## src/rtl/maj_oversample_rx_pkg.sv

```systemverilog
// Shared types and constants for the 4x oversampling serial receiver.
package maj_oversample_rx_pkg;

  typedef enum logic [1:0] {
    IDLE  = 2'd0,
    START = 2'd1,
    DATA  = 2'd2,
    STOP  = 2'd3
  } state_e;

  localparam int unsigned SAMPLES_PER_BIT = 4;

  localparam state_e STATE_RST_VAL = IDLE;
  localparam logic   SYNC_RST_VAL  = 1'b1;
  localparam logic   PULSE_RST_VAL = 1'b0;

endpackage

```

## src/rtl/maj_oversample_rx_majority4.sv

```systemverilog
// 4-input majority voter: 1 only when at least three inputs are 1 (2/2 ties vote 0).
module majority4 (
  input  logic [3:0] samples_i,
  output logic       vote_o
);

  logic [2:0] ones;

  always_comb begin
    ones   = 3'(samples_i[0]) + 3'(samples_i[1]) + 3'(samples_i[2]) + 3'(samples_i[3]);
    vote_o = (ones >= 3'd3);
  end

endmodule

```

## src/rtl/maj_oversample_rx.sv

```systemverilog
// Serial receiver: 2-FF sync, 4x oversampling window, majority vote per bit,
// LSB-first framing with stop-bit check.
module maj_oversample_rx
  import maj_oversample_rx_pkg::*;
#(
  parameter int unsigned DATA_BITS       = 8,
  parameter int unsigned CLKS_PER_SAMPLE = 4
) (
  input  logic                 clk,
  input  logic                 rst,
  input  logic                 rx_in,
  output logic [DATA_BITS-1:0] data_out,
  output logic                 valid,
  output logic                 frame_err,
  output logic                 busy
);

  localparam int unsigned DIV_W  = $clog2(CLKS_PER_SAMPLE);
  localparam int unsigned SLOT_W = $clog2(SAMPLES_PER_BIT);
  localparam int unsigned CNT_W  = (DATA_BITS > 1) ? $clog2(DATA_BITS) : 1;

  localparam logic [DIV_W-1:0]  DIV_MAX   = DIV_W'(CLKS_PER_SAMPLE - 1);
  localparam logic [SLOT_W-1:0] LAST_SLOT = SLOT_W'(SAMPLES_PER_BIT - 1);
  localparam logic [CNT_W-1:0]  LAST_BIT  = CNT_W'(DATA_BITS - 1);

  state_e               state_q, state_d;
  logic                 sync1_q, sync2_q;
  logic                 rx_s;
  logic [DIV_W-1:0]     div_q, div_d;
  logic [SLOT_W-1:0]    slot_q, slot_d;
  logic [2:0]           win_q, win_d;
  logic [CNT_W-1:0]     bitcnt_q, bitcnt_d;
  logic                 vote_q, shift_en_q;
  logic [DATA_BITS-1:0] shift_q, shift_d;
  logic [DATA_BITS:0]   shift_ext;
  logic [DATA_BITS-1:0] data_out_q, data_out_d;
  logic                 valid_q, valid_d;
  logic                 ferr_q, ferr_d;
  logic                 sample_tick, vote_tick, vote;

  assign rx_s = sync2_q;

  always_ff @(posedge clk or posedge rst) begin
    if (rst) begin
      sync1_q <= SYNC_RST_VAL;
      sync2_q <= SYNC_RST_VAL;
    end else begin
      sync1_q <= rx_in;
      sync2_q <= sync1_q;
    end
  end

  // Slot 3 is taken straight from rx_s so the vote lands on the capture edge.
  majority4 u_vote (
    .samples_i ({win_q[0], win_q[1], win_q[2], rx_s}),
    .vote_o    (vote)
  );

  always_comb begin
    sample_tick = (state_q != IDLE) && (div_q == DIV_MAX);
    vote_tick   = sample_tick && (slot_q == LAST_SLOT);
  end

  // FSM: state register
  always_ff @(posedge clk or posedge rst) begin
    if (rst) state_q <= STATE_RST_VAL;
    else     state_q <= state_d;
  end

  // FSM: next state
  always_comb begin
    state_d = state_q;
    case (state_q)
      IDLE:    if (!rx_s) state_d = START;
      START:   if (vote_tick) state_d = vote ? IDLE : DATA;
      DATA:    if (vote_tick && (bitcnt_q == LAST_BIT)) state_d = STOP;
      STOP:    if (vote_tick) state_d = IDLE;
      default: state_d = IDLE;
    endcase
  end

  // FSM: outputs
  always_comb begin
    valid_d    = 1'b0;
    ferr_d     = 1'b0;
    data_out_d = data_out_q;
    if (vote_tick && (state_q == STOP)) begin
      valid_d = vote;
      ferr_d  = !vote;
      if (vote) data_out_d = shift_q;
    end
  end

  // Counters are held clear in IDLE, so entry to START always begins at zero.
  always_comb begin
    div_d    = div_q;
    slot_d   = slot_q;
    win_d    = win_q;
    bitcnt_d = bitcnt_q;
    if (state_q == IDLE) begin
      div_d    = '0;
      slot_d   = '0;
      bitcnt_d = '0;
    end else if (sample_tick) begin
      div_d  = '0;
      slot_d = slot_q + SLOT_W'(1);
      case (slot_q)
        2'd0:    win_d[0] = rx_s;
        2'd1:    win_d[1] = rx_s;
        2'd2:    win_d[2] = rx_s;
        default: ;
      endcase
      if (vote_tick && (state_q == DATA)) bitcnt_d = bitcnt_q + CNT_W'(1);
    end else begin
      div_d = div_q + DIV_W'(1);
    end
  end

  // The voted data bit enters the shifter one clock after its decision edge.
  always_comb begin
    shift_ext = {vote_q, shift_q};
    shift_d   = shift_en_q ? shift_ext[DATA_BITS:1] : shift_q;
  end

  always_ff @(posedge clk or posedge rst) begin
    if (rst) begin
      div_q      <= '0;
      slot_q     <= '0;
      win_q      <= '0;
      bitcnt_q   <= '0;
      vote_q     <= 1'b0;
      shift_en_q <= 1'b0;
      shift_q    <= '0;
      data_out_q <= '0;
      valid_q    <= PULSE_RST_VAL;
      ferr_q     <= PULSE_RST_VAL;
    end else begin
      div_q      <= div_d;
      slot_q     <= slot_d;
      win_q      <= win_d;
      bitcnt_q   <= bitcnt_d;
      if (vote_tick) vote_q <= vote;
      shift_en_q <= vote_tick && (state_q == DATA);
      shift_q    <= shift_d;
      data_out_q <= data_out_d;
      valid_q    <= valid_d;
      ferr_q     <= ferr_d;
    end
  end

  assign data_out  = data_out_q;
  assign valid     = valid_q;
  assign frame_err = ferr_q;
  assign busy      = (state_q != IDLE);

endmodule

```

## config.mk

```make
export PLATFORM = asap7
export DESIGN_NAME = maj_oversample_rx
export DESIGN_NICKNAME = d
export VERILOG_FILES = /design/src/rtl/maj_oversample_rx_pkg.sv /design/src/rtl/maj_oversample_rx_majority4.sv /design/src/rtl/maj_oversample_rx.sv
export SDC_FILE = /design/constraint.sdc
export NUM_CORES = 1
export LEC_CHECK = 0
export ABC_AREA = 1
export BUFFER_PORTS_ARGS = -buffer_cell BUFx4_ASAP7_75t_R
export CORE_MARGIN = 2
export CORE_UTILIZATION = 45
export CORNER = WC
export DETAILED_ROUTE_END_ITERATION = 8
export SLEW_MARGIN = 15
export SYNTH_ARGS = -nofsm -noshare
export SYNTH_HDL_FRONTEND = slang
export SYNTH_SLANG_ARGS = --single-unit
```

## constraint.sdc

```tcl
# times in ps, capacitances in fF
create_clock -name clk -period 490 [get_ports clk]
set_input_delay 98 -clock clk [delete_from_list [all_inputs] [get_ports clk]]
set_output_delay 98 -clock clk [all_outputs]
set_load 1 [all_outputs]
```

==> reports/summary.md, run 1 <==
The TritonCTS buffer count came out at 5. The height of the chip works out to 11.46 um. The worst pin sits at a relative slew slack of 36.98%. The clock drives 34 sinks.

The worst setup path is launched from a flop. Wire length of the first global-routing pass: 640 um. The fraction of post-synthesis cell area in the top cell type by area is 51.52%, and the final design utilization is 55.85%.

Counting distinct cell types in the post-synthesis netlist gives 19. For the final number of max-transition violations, the log shows 0. The filler cells instantiated in the layout total 287.

The horizontal die dimension was 11.46 um; the data required time at the worst endpoint was 392 ps. The signal on the critical path passes through NAND2x2, BUFx4. Setup repair after global routing left no endpoint under its margin. For the leakage power, the log shows 272.4 nW. After detailed routing, the number of vias per cell comes to 5.255.

The run gives 22 um as the M4 layer wire length in the routed design. The critical path in this run is classified as reg2out. The logs give 1392 for the via count of the first global-routing pass and 0 for the post-cts resize count. The family with the most delay on the worst path is flip-flops. Post-CTS timing repair inserted 0 buffers for setup. The start point of the worst hold path is rx_in. Power spread over the standard cell area amounts to 6116 mW/mm2. The detail route stage leaves a number of antenna-violating nets equal to 0. The run finished with clean final reports. The number of nets in the final layout was 223.

Global routing consumed, over all layers together, 3.703% of the routing resources. Entering global routing, the biggest net connects 22 pins. The final critical path time including I/O delays and setup is 394.7 ps.

The total wirelength of the detailed-routed design came out at 358 um. The total power draw is 184.2 uW, and the share of layout cells above drive strength 1 is 17.65%. The tools report the total number of vias as 1445.

In the synthesized netlist the dominant register cell turns out to be DFFASRHQNx1_ASAP7_75t_R. Summing all flip-flop and latch instances after layout gives 12.89 um2. The largest voltage drop on the vdd net was 1797 uV.

For the aggregate negative setup slack, the log shows 0 ps. After global routing the overflow that remains totals 0. Hold repair after CTS inserted 0 buffers. The growth of design area from synthesis to finish was 20.40%. Counting instances in the post-synthesis netlist gives the leading cell types as DFFASRHQNx1_ASAP7_75t_R, INVx1_ASAP7_75t_R, NAND2x1_ASAP7_75t_R. M3 wirelength from detailed routing: 183 um. Of all nets on the critical path, the largest fanout is 5.

The die covers 131.2 um2. By instance count, the leading cell after synthesis is DFFASRHQNx1_ASAP7_75t_R. The post-synthesis area per instance is 0.1480 um2, and the synthesized netlist cell count is 169. Across the routed clock network, the largest skew measured is 7.597 ps.

The worst register-to-register path begins at state_q[1]$_DFFE_PP0P_. The cell taking the most area after synthesis was DFFASRHQNx1_ASAP7_75t_R. Category of the worst setup path capture point: a primary output.

For the M2 wire length, the log shows 144 um. The H-tree generated during clock tree synthesis spans 2 levels. The count of buffer and inverter cells on the critical path is 1.

The slowest cell on the critical path is DFFASRHQNx1_ASAP7_75t_R. In this run, the number of DRC markers left after iteration 0 of detailed routing was 31. The critical path launch point was state_q[1]$_DFFE_PP0P_. Detailed placement finished with a half-perimeter wire length of 290.9 um. After floorplanning, the core was divided into 27 placement rows. The post-synthesis register bit count is 34, and the total of endpoints with negative setup slack in the final report is 0.

Clock-pin slew was measured on the worst setup and hold paths at 45 ps. The period utilization was 80.54%; the maximum buffer depth of the clock tree was 2. Largest stage delay on the critical path: 131 ps.

The average wire per standard cell was 1.302 um; the clock network latency to the later pin of the worst-skew pair was 76 ps. The sequential-to-total area share from yosys stat is 51.52%. The root buffer cell is BUFx2_ASAP7_75t_R. For the mapped cell area, the log shows 25.02 um2. Derived from the worst setup path, the maximum achievable clock frequency is 2.534 GHz. The initial utilization of the core area, before any placement, comes to 46.39%.

Data arrival time at the worst-slack endpoint: 297 ps. Pin placement for this block handled 14 I/O pins. TritonCTS built the clock tree. The number of remaining DRC errors came out at 0. The transition time at the pin with the least slew margin works out to 201.7 ps.

The logs give 1 for the total of warnings raised by yosys and 10.38 um2 for the area of the multi-input gates. The logs give 0.5396 for the routability congestion estimate from global placement and 0 for the count of final hold-check violations. After floorplanning, the core was sized to cover 53.93 um2. The worst hold path belongs to the class in2reg. The repair_antennas step left the layout with diodes totalling 0.

Ranked by total cell area, the synthesized netlist is headed by DFFASRHQNx1_ASAP7_75t_R, NAND2x1_ASAP7_75t_R, NOR2x1_ASAP7_75t_R. The post-synthesis async set-or-reset flop share was 100.0%. Port buffering added 13 buffers. The run gives 0 as the max capacitance violation total. The detailed-routing iteration count for the pre-antenna-repair pass came out at 4.
==> cell type report <==
cell class	instances	area share (%)
Tap cell	54	5.227
Timing Repair Buffer	15	4.889
Multi-Input combinational cell	98	34.46
Clock buffer	8	2.953
Sequential cell	34	42.79
Inverter	32	4.743
Tie cell	34	4.937
==> cell usage in the layout, fill, tap and decap left out, drive strengths merged <==
cell and count:
DFFASRHQN 34, TIEHI 34, INV 32, NAND2 26
NOR2 23, BUF 23, AO21 15, OAI21 12
NAND3 8, AND2 4, AOI21 4, OR4 2
AO31 1, XNOR2 1, OAI22 1, NOR3 1
==> registers in the layout, summed over array words and instances (netlist names), 2 cells and up <==
| signal | flops |
|---|---|
| bitcnt_q | 3 |
| shift_q | 8 |
| slot_q | 2 |
| div_q | 2 |
| state_q | 2 |
| data_out | 8 |
| win_q | 3 |
==> cells by family (layout without fill, tap and decap cells) <==
logic type,count (synthesis),count (layout),share of synthesized area (%)
buffers and inverters,36,55,6.818
AOI/OAI and AO/OA,33,33,14.22
xor gates and xnor gates,1,1,0.6410
DFF,34,34,51.52
and+or+nand+nor,64,64,26.63
other,1,34,0.1748
==> worst paths after layout <==
path,to,cells past startpoint,slack (ps)
worst max register to register,data_out[4]$_DFFE_PP0P_,5,99
max in group asynchronous,bitcnt_q[0]$_DFFE_PP0P_,3,300
worst min register to register,rx_s$_DFF_PP1_,1,67
min in group asynchronous,frame_err$_DFF_PP0_,2,57
worst min-delay path,sync1_q$_DFF_PP1_,1,28
worst max-delay path,busy,2,95
==> power breakdown <==
group          switching (mW)  internal, mW
sequential             0.0126        0.0592
combinational          0.0440        0.0238
clock                  0.0202        0.0242
==> layer usage <==
| metal | GRT usage (%) | vias up | part of all wire (%) |
|---|---|---|---|
| M1 | - | 585 | - |
| M2 | 7.666 | 800 | 40 |
| M3 | 7.555 | 52 | 51 |
| M4 | 1.552 | 8 | 6.1 |
| M5 | 1.227 | 0 | 2.0 |
| M6 | 0 | 0 | 0 |
| M7 | 0 | - | 0 |
==> through the flow <==
step	std cells	hold slack, ps	worst slack [ps]	instance area [um2]
floorplan	202	67.23	119.1	26.46
global placement	267	68.20	106.3	29.23
detailed placement	267	69.10	102.2	29.23
CTS	275	24.05	90.35	30.12
global route	275	18.38	79.37	30.12
finish	275	28.01	95.34	30.12
Power figures use the tool's default switching activity.
==> run 2, diff against run 1 <==
==> constraint.sdc (replaced) <==
# times in ps, capacitances in fF
create_clock -name clk -period 367 [get_ports clk]
set_input_delay 73.4 -clock clk [delete_from_list [all_inputs] [get_ports clk]]
set_output_delay 73.4 -clock clk [all_outputs]
set_load 1 [all_outputs]
==> run 2 against run 1 <==
Compared with the run above:
- largest power group is now combinational cells
- sequential power rose by 30%
- highest routed layer unchanged
- sequential cell count unchanged
- design area is 2.0% higher
==> reports/summary.md, run 2 (synthesis results as in run 1) <==
The run finished with clean final reports. The setup clock skew after layout was 6.842 ps (-0.7550 ps). The routed via count divided by cell count was 5.206 (-0.92%); the total wirelength of the detailed-routed design was 368 um (+2.8%). The final hold slack is 26.58 ps (-1.429 ps).

The logs give 0.5591 (+3.6%) for the routability congestion estimate from global placement and 0 (unchanged) for the diode insertion count for antenna repair. The run gives 0 (unchanged) as the count of final hold-check violations. The number of nets in the final layout came out at 235 (+5.4%). The global-route M3 utilization is 7.053% (-0.50 points).

The worst setup path is launched from a flop. The tools report the via count of the first global-routing pass as 1374 (-1.3%). The detailed router's first-iteration violation count is 29 (-6.5%). For the global-route track usage on M2, the log shows 8.211% (+0.55 points). The level count of the clock H-tree was 2 (unchanged). The worst setup path is of the reg2out kind.

The tools report the total number of vias as 1489 (+3.0%). Number of nets with antenna violations after detailed routing: 0 (unchanged). The tools report the area of the die as 131.2 um2 (unchanged). The half-perimeter wire length after placement was 307.7 um (+5.8%).

The path class of the tightest hold or removal check is in2async. The count of port buffers added during placement was 13 (unchanged); the global routing usage on M4 was 1.522% (-0.030 points). TritonCTS built the clock tree.

The clock network latency to the later pin of the worst-skew pair was 74 ps (-3 ps); the data arrival time at the worst-slack endpoint was 281 ps (-16 ps). Setup repair after global routing could not meet its margin everywhere. The number of remaining DRC errors came out at 0 (unchanged). Category of the worst setup path capture point: a primary output. Horizontal die dimension: 11.46 um (unchanged). The count of standard-cell rows is 27 (unchanged). The final number of max-transition violations is 0 (unchanged), and the total of endpoints with negative setup slack in the final report is 0 (unchanged). The tools report the post-detailed-placement cell area as 29.99 um2 (+2.6%). The tools report the clock sink total as 34 (unchanged).

The run gives 0 (unchanged) as the post-cts resize count. The period utilization was 96.57%; the leakage power was 284.0 nW (+4.3%). Data required time at the worst endpoint: 294 ps (-98 ps).

The starting density of the core is 46.39% (unchanged). The run gives 0 (unchanged) as the max capacitance violation total. The area of all placed cells without fillers is 30.72 um2 (+2.0%), and the critical-path maximum fanout is 4 (-1). The detailed-routing iteration count for the pre-antenna-repair pass is 2 (-2), and the height of the chip is 11.46 um (unchanged). The share of layout cells above drive strength 1 was 21.55% (+3.9 points); the global-route congestion overflow total was 0 (unchanged). The tools report the maximum number of pins on one net before global-route repair as 19 (-14%).

The clock slew at the register clock pins of the worst setup and hold paths was 42 ps (-3 ps). The top cell types in the final layout, fill and taps aside, are DFFASRHQNx1_ASAP7_75t_R, TIEHIx1_ASAP7_75t_R, INVx1_ASAP7_75t_R. The I/O pin count came out at 14 (unchanged). Derived from the worst setup path, the maximum achievable clock frequency is 2.822 GHz. The global routing stage identified its most utilized layer as M2.

The area growth from synthesis to layout is 22.79%. The global-route usage over all layers was 3.683% (-0.020 points). For the finished layout, the period the worst path requires is 354.4 ps. The largest voltage drop on the vdd net came out at 1909 uV (+6.2%). The remaining max-slew budget at the tightest pin is 64.65% (+28 points). The power density relative to cell area is 7702 mW/mm2 (+26%), and the wire length of the first global-routing pass is 633 um (-1.1%).

The count of fill cells added during filler insertion is 291 (+1.4%), and the transition time at the pin with the least slew margin is 113.1 ps (-88.53 ps). The core area is 53.93 um2 (unchanged). Clock tree synthesis selected as its root buffer the cell BUFx2_ASAP7_75t_R. The average wire per standard cell works out to 1.287 um (-1.2%). TritonCTS buffer count: 5 (unchanged). The maximum buffer depth of the clock tree came out at 2 (unchanged).
run 2: path summary, 6_finish.rpt:
kind	start	slack, ps	cells past startpoint	end
worst max-delay path	state_q[1]$_DFFE_PP0P_	13	2	busy
worst min-delay path	rst	27	2	frame_err$_DFF_PP0_
worst max register to register	state_q[1]$_DFFE_PP0P_	13	6	data_out[4]$_DFFE_PP0P_
worst min register to register	sync1_q$_DFF_PP1_	67	1	rx_s$_DFF_PP1_
max in group asynchronous	rst	224	3	shift_q[5]$_DFFE_PP0P_
min in group clk	rx_in	33	2	sync1_q$_DFF_PP1_
run 2: per-stage QoR:
step	worst slack, ps	cells	utilization (%)	power [mW]	TNS (ps)
5_1_grt	-3.395	286	56.96	0.2483	-7.367
3_3_place_gp	14.32	276	55.61	0.1954	0
6_report	12.58	286	56.96	0.2366	0
4_1_cts	0.8638	283	56.56	0.2367	0
3_5_place_dp	6.366	276	55.61	0.1972	0
2_1_floorplan	-3.893	202	-	0.1780	-3.893
run 2: timing repair:
action                                  4_1_cts  5_1_grt
setup buffers                                 0        2
endpoints found under the setup margin        0        9
hold buffers                                  0        1
hold endpoints to repair                      0        1
run 2: layout make-up:
cell class,count,area [um2],share of cell area [%]
tap,54,1.575,5.126
sequential,34,12.89,41.96
tie,34,1.487,4.841
multi-input combinational,98,10.38,33.79
inverter,32,1.429,4.651
timing repair buffer,27,2.449,7.973
clock buffer,7,0.5103,1.661
run 2: report_power, final:
group	internal [mW]	switching, mW	total (mW)	leakage, nW
clock network	0.0150	0.0247	0.0397	6.60
logic	0.0401	0.0631	0.103	209
registers	0.0791	0.0144	0.0936	68.2
total	0.134	0.102	0.237	284
run 2: routing by layer:
layer	share of wire, %	routed length, um
M2	40	147
M3	51	188
M7	0	0
M6	0	0
M5	1.6	6
M4	6.8	25
run 2: critical path, cell delays in order, from the launching register on:
cell	delay (ps)
DFFASRHQNx1_ASAP7_75t_R	122
NAND2x2_ASAP7_75t_R	41
BUFx4_ASAP7_75t_R	45
==> run 3, diff against run 2 <==
--- a/config.mk
+++ b/config.mk
@@ -5,7 +5,6 @@
 export SDC_FILE = /design/constraint.sdc
 export NUM_CORES = 1
 export LEC_CHECK = 0
-export ABC_AREA = 1
 export BUFFER_PORTS_ARGS = -buffer_cell BUFx4_ASAP7_75t_R
 export CORE_MARGIN = 2
 export CORE_UTILIZATION = 45
==> run 3 against run 2 <==
Compared with the run above:
- clock power rose by 40%
- count of clock-buffer cells in the layout rose by 1
- design area fell by 4.9%
==> reports/summary.md, run 3 <==
The area of all placed cells without fillers was 29.22 um2 (-4.9%). The run gives 30 (+11) as the count of cell types in the netlist. For the final hold slack, the log shows 18.61 ps (-7.971 ps). The transition time at the pin with the least slew margin works out to 103.5 ps (-9.583 ps). The detailed-routing iteration count for the pre-antenna-repair pass is 2 (unchanged), and the global-route usage over all layers is 3.984% (+0.30 points). The final critical path time including I/O delays and setup was 358.9 ps (+4.526 ps); the via count of the first global-routing pass was 1373 (-0.073%).

STA classifies the critical path endpoint as a flop. The logs give 34 (unchanged) for the clock sink total and 67.64% (+3.0 points) for the remaining max-slew budget at the tightest pin. The count of port buffers added during placement was 13 (unchanged); the count of final hold-check violations was 0 (unchanged). The flow ran to the end, and the final reports show no timing, DRC or antenna violations.

The count of standard-cell rows is 25 (-7.4%), and the largest voltage drop on the vdd net is 2130 uV (+12%). The total of endpoints with negative setup slack in the final report is 0 (unchanged), and the half-perimeter wire length after placement is 300.9 um (-2.2%). After synthesis, the cell types taking the most area are DFFASRHQNx1_ASAP7_75t_R, NAND2x1_ASAP7_75t_R, INVx1_ASAP7_75t_R. The clock network latency to the later pin of the worst-skew pair is 75 ps (+2 ps). TritonCTS built the clock tree. The run gives 124.6 um2 (-5.1%) as the area of the die. Sequential-to-total area share from yosys stat: 55.84% (+4.3 points). The worst setup path is of the reg2reg kind. The post-synthesis area per instance works out to 0.1559 um2 (+5.3%). The tightest min-delay check is of the in2async type.

The tools report the number of nets with antenna violations after detailed routing as 0 (unchanged). The logs give 2.786 GHz (-1.3%) for the fmax and 217 (-7.7%) for the number of nets in the final layout. The leading register cell type out of synthesis is DFFASRHQNx1_ASAP7_75t_R. Data arrival time at the worst-slack endpoint: 406 ps (+125 ps). The level count of the clock H-tree was 2 (unchanged); the total number of vias was 1444 (-3.0%).

The number of remaining DRC errors was 0 (unchanged); the M3 wirelength from detailed routing was 180 um (-4.3%). The share of layout cells above drive strength 1 is 32.56% (+11 points). M4 layer wire length in the routed design: 28 um (+12%). M2 wire length: 156 um (+6.1%). The total power draw was 322.7 uW (+36%).

The synthesized netlist cell count is 148 (-12%). The power density relative to cell area works out to 11050 mW/mm2 (+43%). In the post-synthesis netlist, the cell with the most instances is DFFASRHQNx1_ASAP7_75t_R.

The setup clock skew after layout was 6.716 ps (-0.1262 ps); the critical-path maximum fanout was 4 (unchanged). The total wirelength of the detailed-routed design was 374 um (+1.6%). The tools report the root buffer cell as BUFx2_ASAP7_75t_R. The largest total area in the synthesized netlist belongs to DFFASRHQNx1_ASAP7_75t_R. I/O pin count: 14 (unchanged). In the layout the commonest cells are DFFASRHQNx1_ASAP7_75t_R, TIEHIx1_ASAP7_75t_R, INVx1_ASAP7_75t_R.

Setup repair after global routing left no endpoint under its margin. The leakage power was 306.2 nW (+7.8%); the TritonCTS buffer count was 5 (unchanged). The run gives 0 (unchanged) as the diode insertion count for antenna repair. The average wire per standard cell works out to 1.411 um (+9.7%). The post-synthesis async set-or-reset flop share was 100.0% (unchanged). The clock slew at the register clock pins of the worst setup and hold paths was 46 ps (+3 ps); the horizontal die dimension was 11.16 um (-2.6%). The fraction of post-synthesis cell area in the top cell type by area came out at 55.84% (+4.3 points). The period utilization is 97.81% (+1.2 points). The logs give 24 (+5) for the maximum number of pins on one net before global-route repair and 1 (unchanged) for the total of warnings raised by yosys. Max capacitance violation total: 0 (unchanged). Sorting the synthesized cells by how often they occur yields DFFASRHQNx1_ASAP7_75t_R, INVx1_ASAP7_75t_R, NAND2x1_ASAP7_75t_R. Wire length of the first global-routing pass: 644 um (+1.7%). The routed via count divided by cell count came out at 5.449 (+4.7%). The run gives 0.5350 (-4.3%) as the routability congestion estimate from global placement. The run gives 16 (-45%) as the detailed router's first-iteration violation count.

The post-detailed-placement cell area was 27.82 um2 (-7.2%); the core area was 47.75 um2 (-11%). The starting density of the core is 48.34% (+1.9 points). The post-synthesis register bit count was 34 (unchanged); the data required time at the worst endpoint was 414 ps (+121 ps). The logs give 2 (unchanged) for the maximum buffer depth of the clock tree and 0 (unchanged) for the global-route congestion overflow total. The run gives 23.08 um2 (-7.8%) as the mapped cell area. The run gives 0 (unchanged) as the final number of max-transition violations. Height of the chip: 11.16 um (-2.6%). The worst setup path is launched from a flop.

The growth of design area from synthesis to finish works out to 26.60%.
## run 3: cell count changes after synthesis, moves of 4 or more
cell,previous run,this run
NAND3x1_ASAP7_75t_R,8,0
NAND2x1_ASAP7_75t_R,22,16
OA21x2_ASAP7_75t_R,0,11
NOR2x1_ASAP7_75t_R,21,2
AND3x1_ASAP7_75t_R,0,10
OAI21x1_ASAP7_75t_R,12,3
NAND2x2_ASAP7_75t_R,4,0
AOI21x1_ASAP7_75t_R,4,9
AO21x1_ASAP7_75t_R,15,2
## run 3: area by class of cell
type                            instances  area [um2]
Inverter                               29       1.327
Tap cell                               50       1.458
Multi-Input combinational cell         78       8.369
Timing Repair Buffer                   32       2.872
Clock buffer                            8      0.8165
Fill cell                             271       18.53
Sequential cell                        34       12.89
Tie cell                               34       1.487
## run 3: stage by stage
step / setup TNS (ps) / instances / setup slack, ps / utilization, %
finish: 0 / 265 / 8.053 / 61.19
global route: 0 / 265 / 0.9776 / 61.19
CTS: 0 / 262 / 0.2864 / 60.34
detailed placement: 0 / 252 / 7.005 / 58.26
global placement: 0 / 252 / 14.77 / 58.26
floorplan: -39.16 / 181 / -23.69 / -
## run 3: where the power goes
| part | leakage (nW) | switching (mW) | total (mW) | internal (mW) |
|---|---|---|---|---|
| clock | 13.2 | 0.0266 | 0.0556 | 0.0290 |
| combinational | 221 | 0.0650 | 0.136 | 0.0703 |
| sequential | 71.7 | 0.0220 | 0.132 | 0.110 |
## run 3: worst max-delay path, stage by stage, from the launching register on
cell and delay, ps:
DFFASRHQNx1_ASAP7_75t_R 101, OR4x1_ASAP7_75t_R 79, OR5x1_ASAP7_75t_R 73, XOR2x2_ASAP7_75t_R 53
AND2x4_ASAP7_75t_R 26
## run 3: final timing paths
| path | startpoint | end | slack, ps | cells past startpoint |
|---|---|---|---|---|
| max reg2reg | div_q[0]$_DFF_PP0_ | bitcnt_q[2]$_DFFE_PP0P_ | 8 | 4 |
| max | div_q[0]$_DFF_PP0_ | bitcnt_q[2]$_DFFE_PP0P_ | 8 | 4 |
| min reg2reg | sync1_q$_DFF_PP1_ | rx_s$_DFF_PP1_ | 62 | 1 |
| min in group clk | rx_in | sync1_q$_DFF_PP1_ | 31 | 2 |
| max in group asynchronous | rst | bitcnt_q[1]$_DFFE_PP0P_ | 232 | 3 |
| min | rst | frame_err$_DFF_PP0_ | 19 | 2 |
## run 3: logic make-up (layout without fill, tap and decap cells)
group	Yosys count	after routing	share of synthesized area (%)
simple gates	47	47	20.47
buf+inv	35	69	7.960
flops	34	34	55.84
compound gates	28	28	13.58
xor+xnor	2	2	1.390
fa+ha+maj	1	1	0.5685
other cells	1	34	0.1895
## run 3: timing repair
| action | CTS | global route |
|---|---|---|
| gates cloned | 0 | 0 |
| hold endpoints to repair | 0 | 1 |
| resized for setup | 1 | 8 |
| setup endpoints to repair | 1 | 12 |
| setup buffers | 2 | 2 |
| pin swaps | 2 | 2 |
| hold buffers | 0 | 1 |
## run 3: layer usage
| metal | share of wire (%) | GRT usage, % | vias to the layer above |
|---|---|---|---|
| M7 | 0 | 0 | - |
| M6 | 0 | 0 | 0 |
| M5 | 2.1 | 1.093 | 0 |
| M4 | 7.5 | 1.547 | 11 |
| M3 | 48 | 7.565 | 57 |
| M2 | 42 | 9.188 | 805 |
| M1 | - | - | 571 |
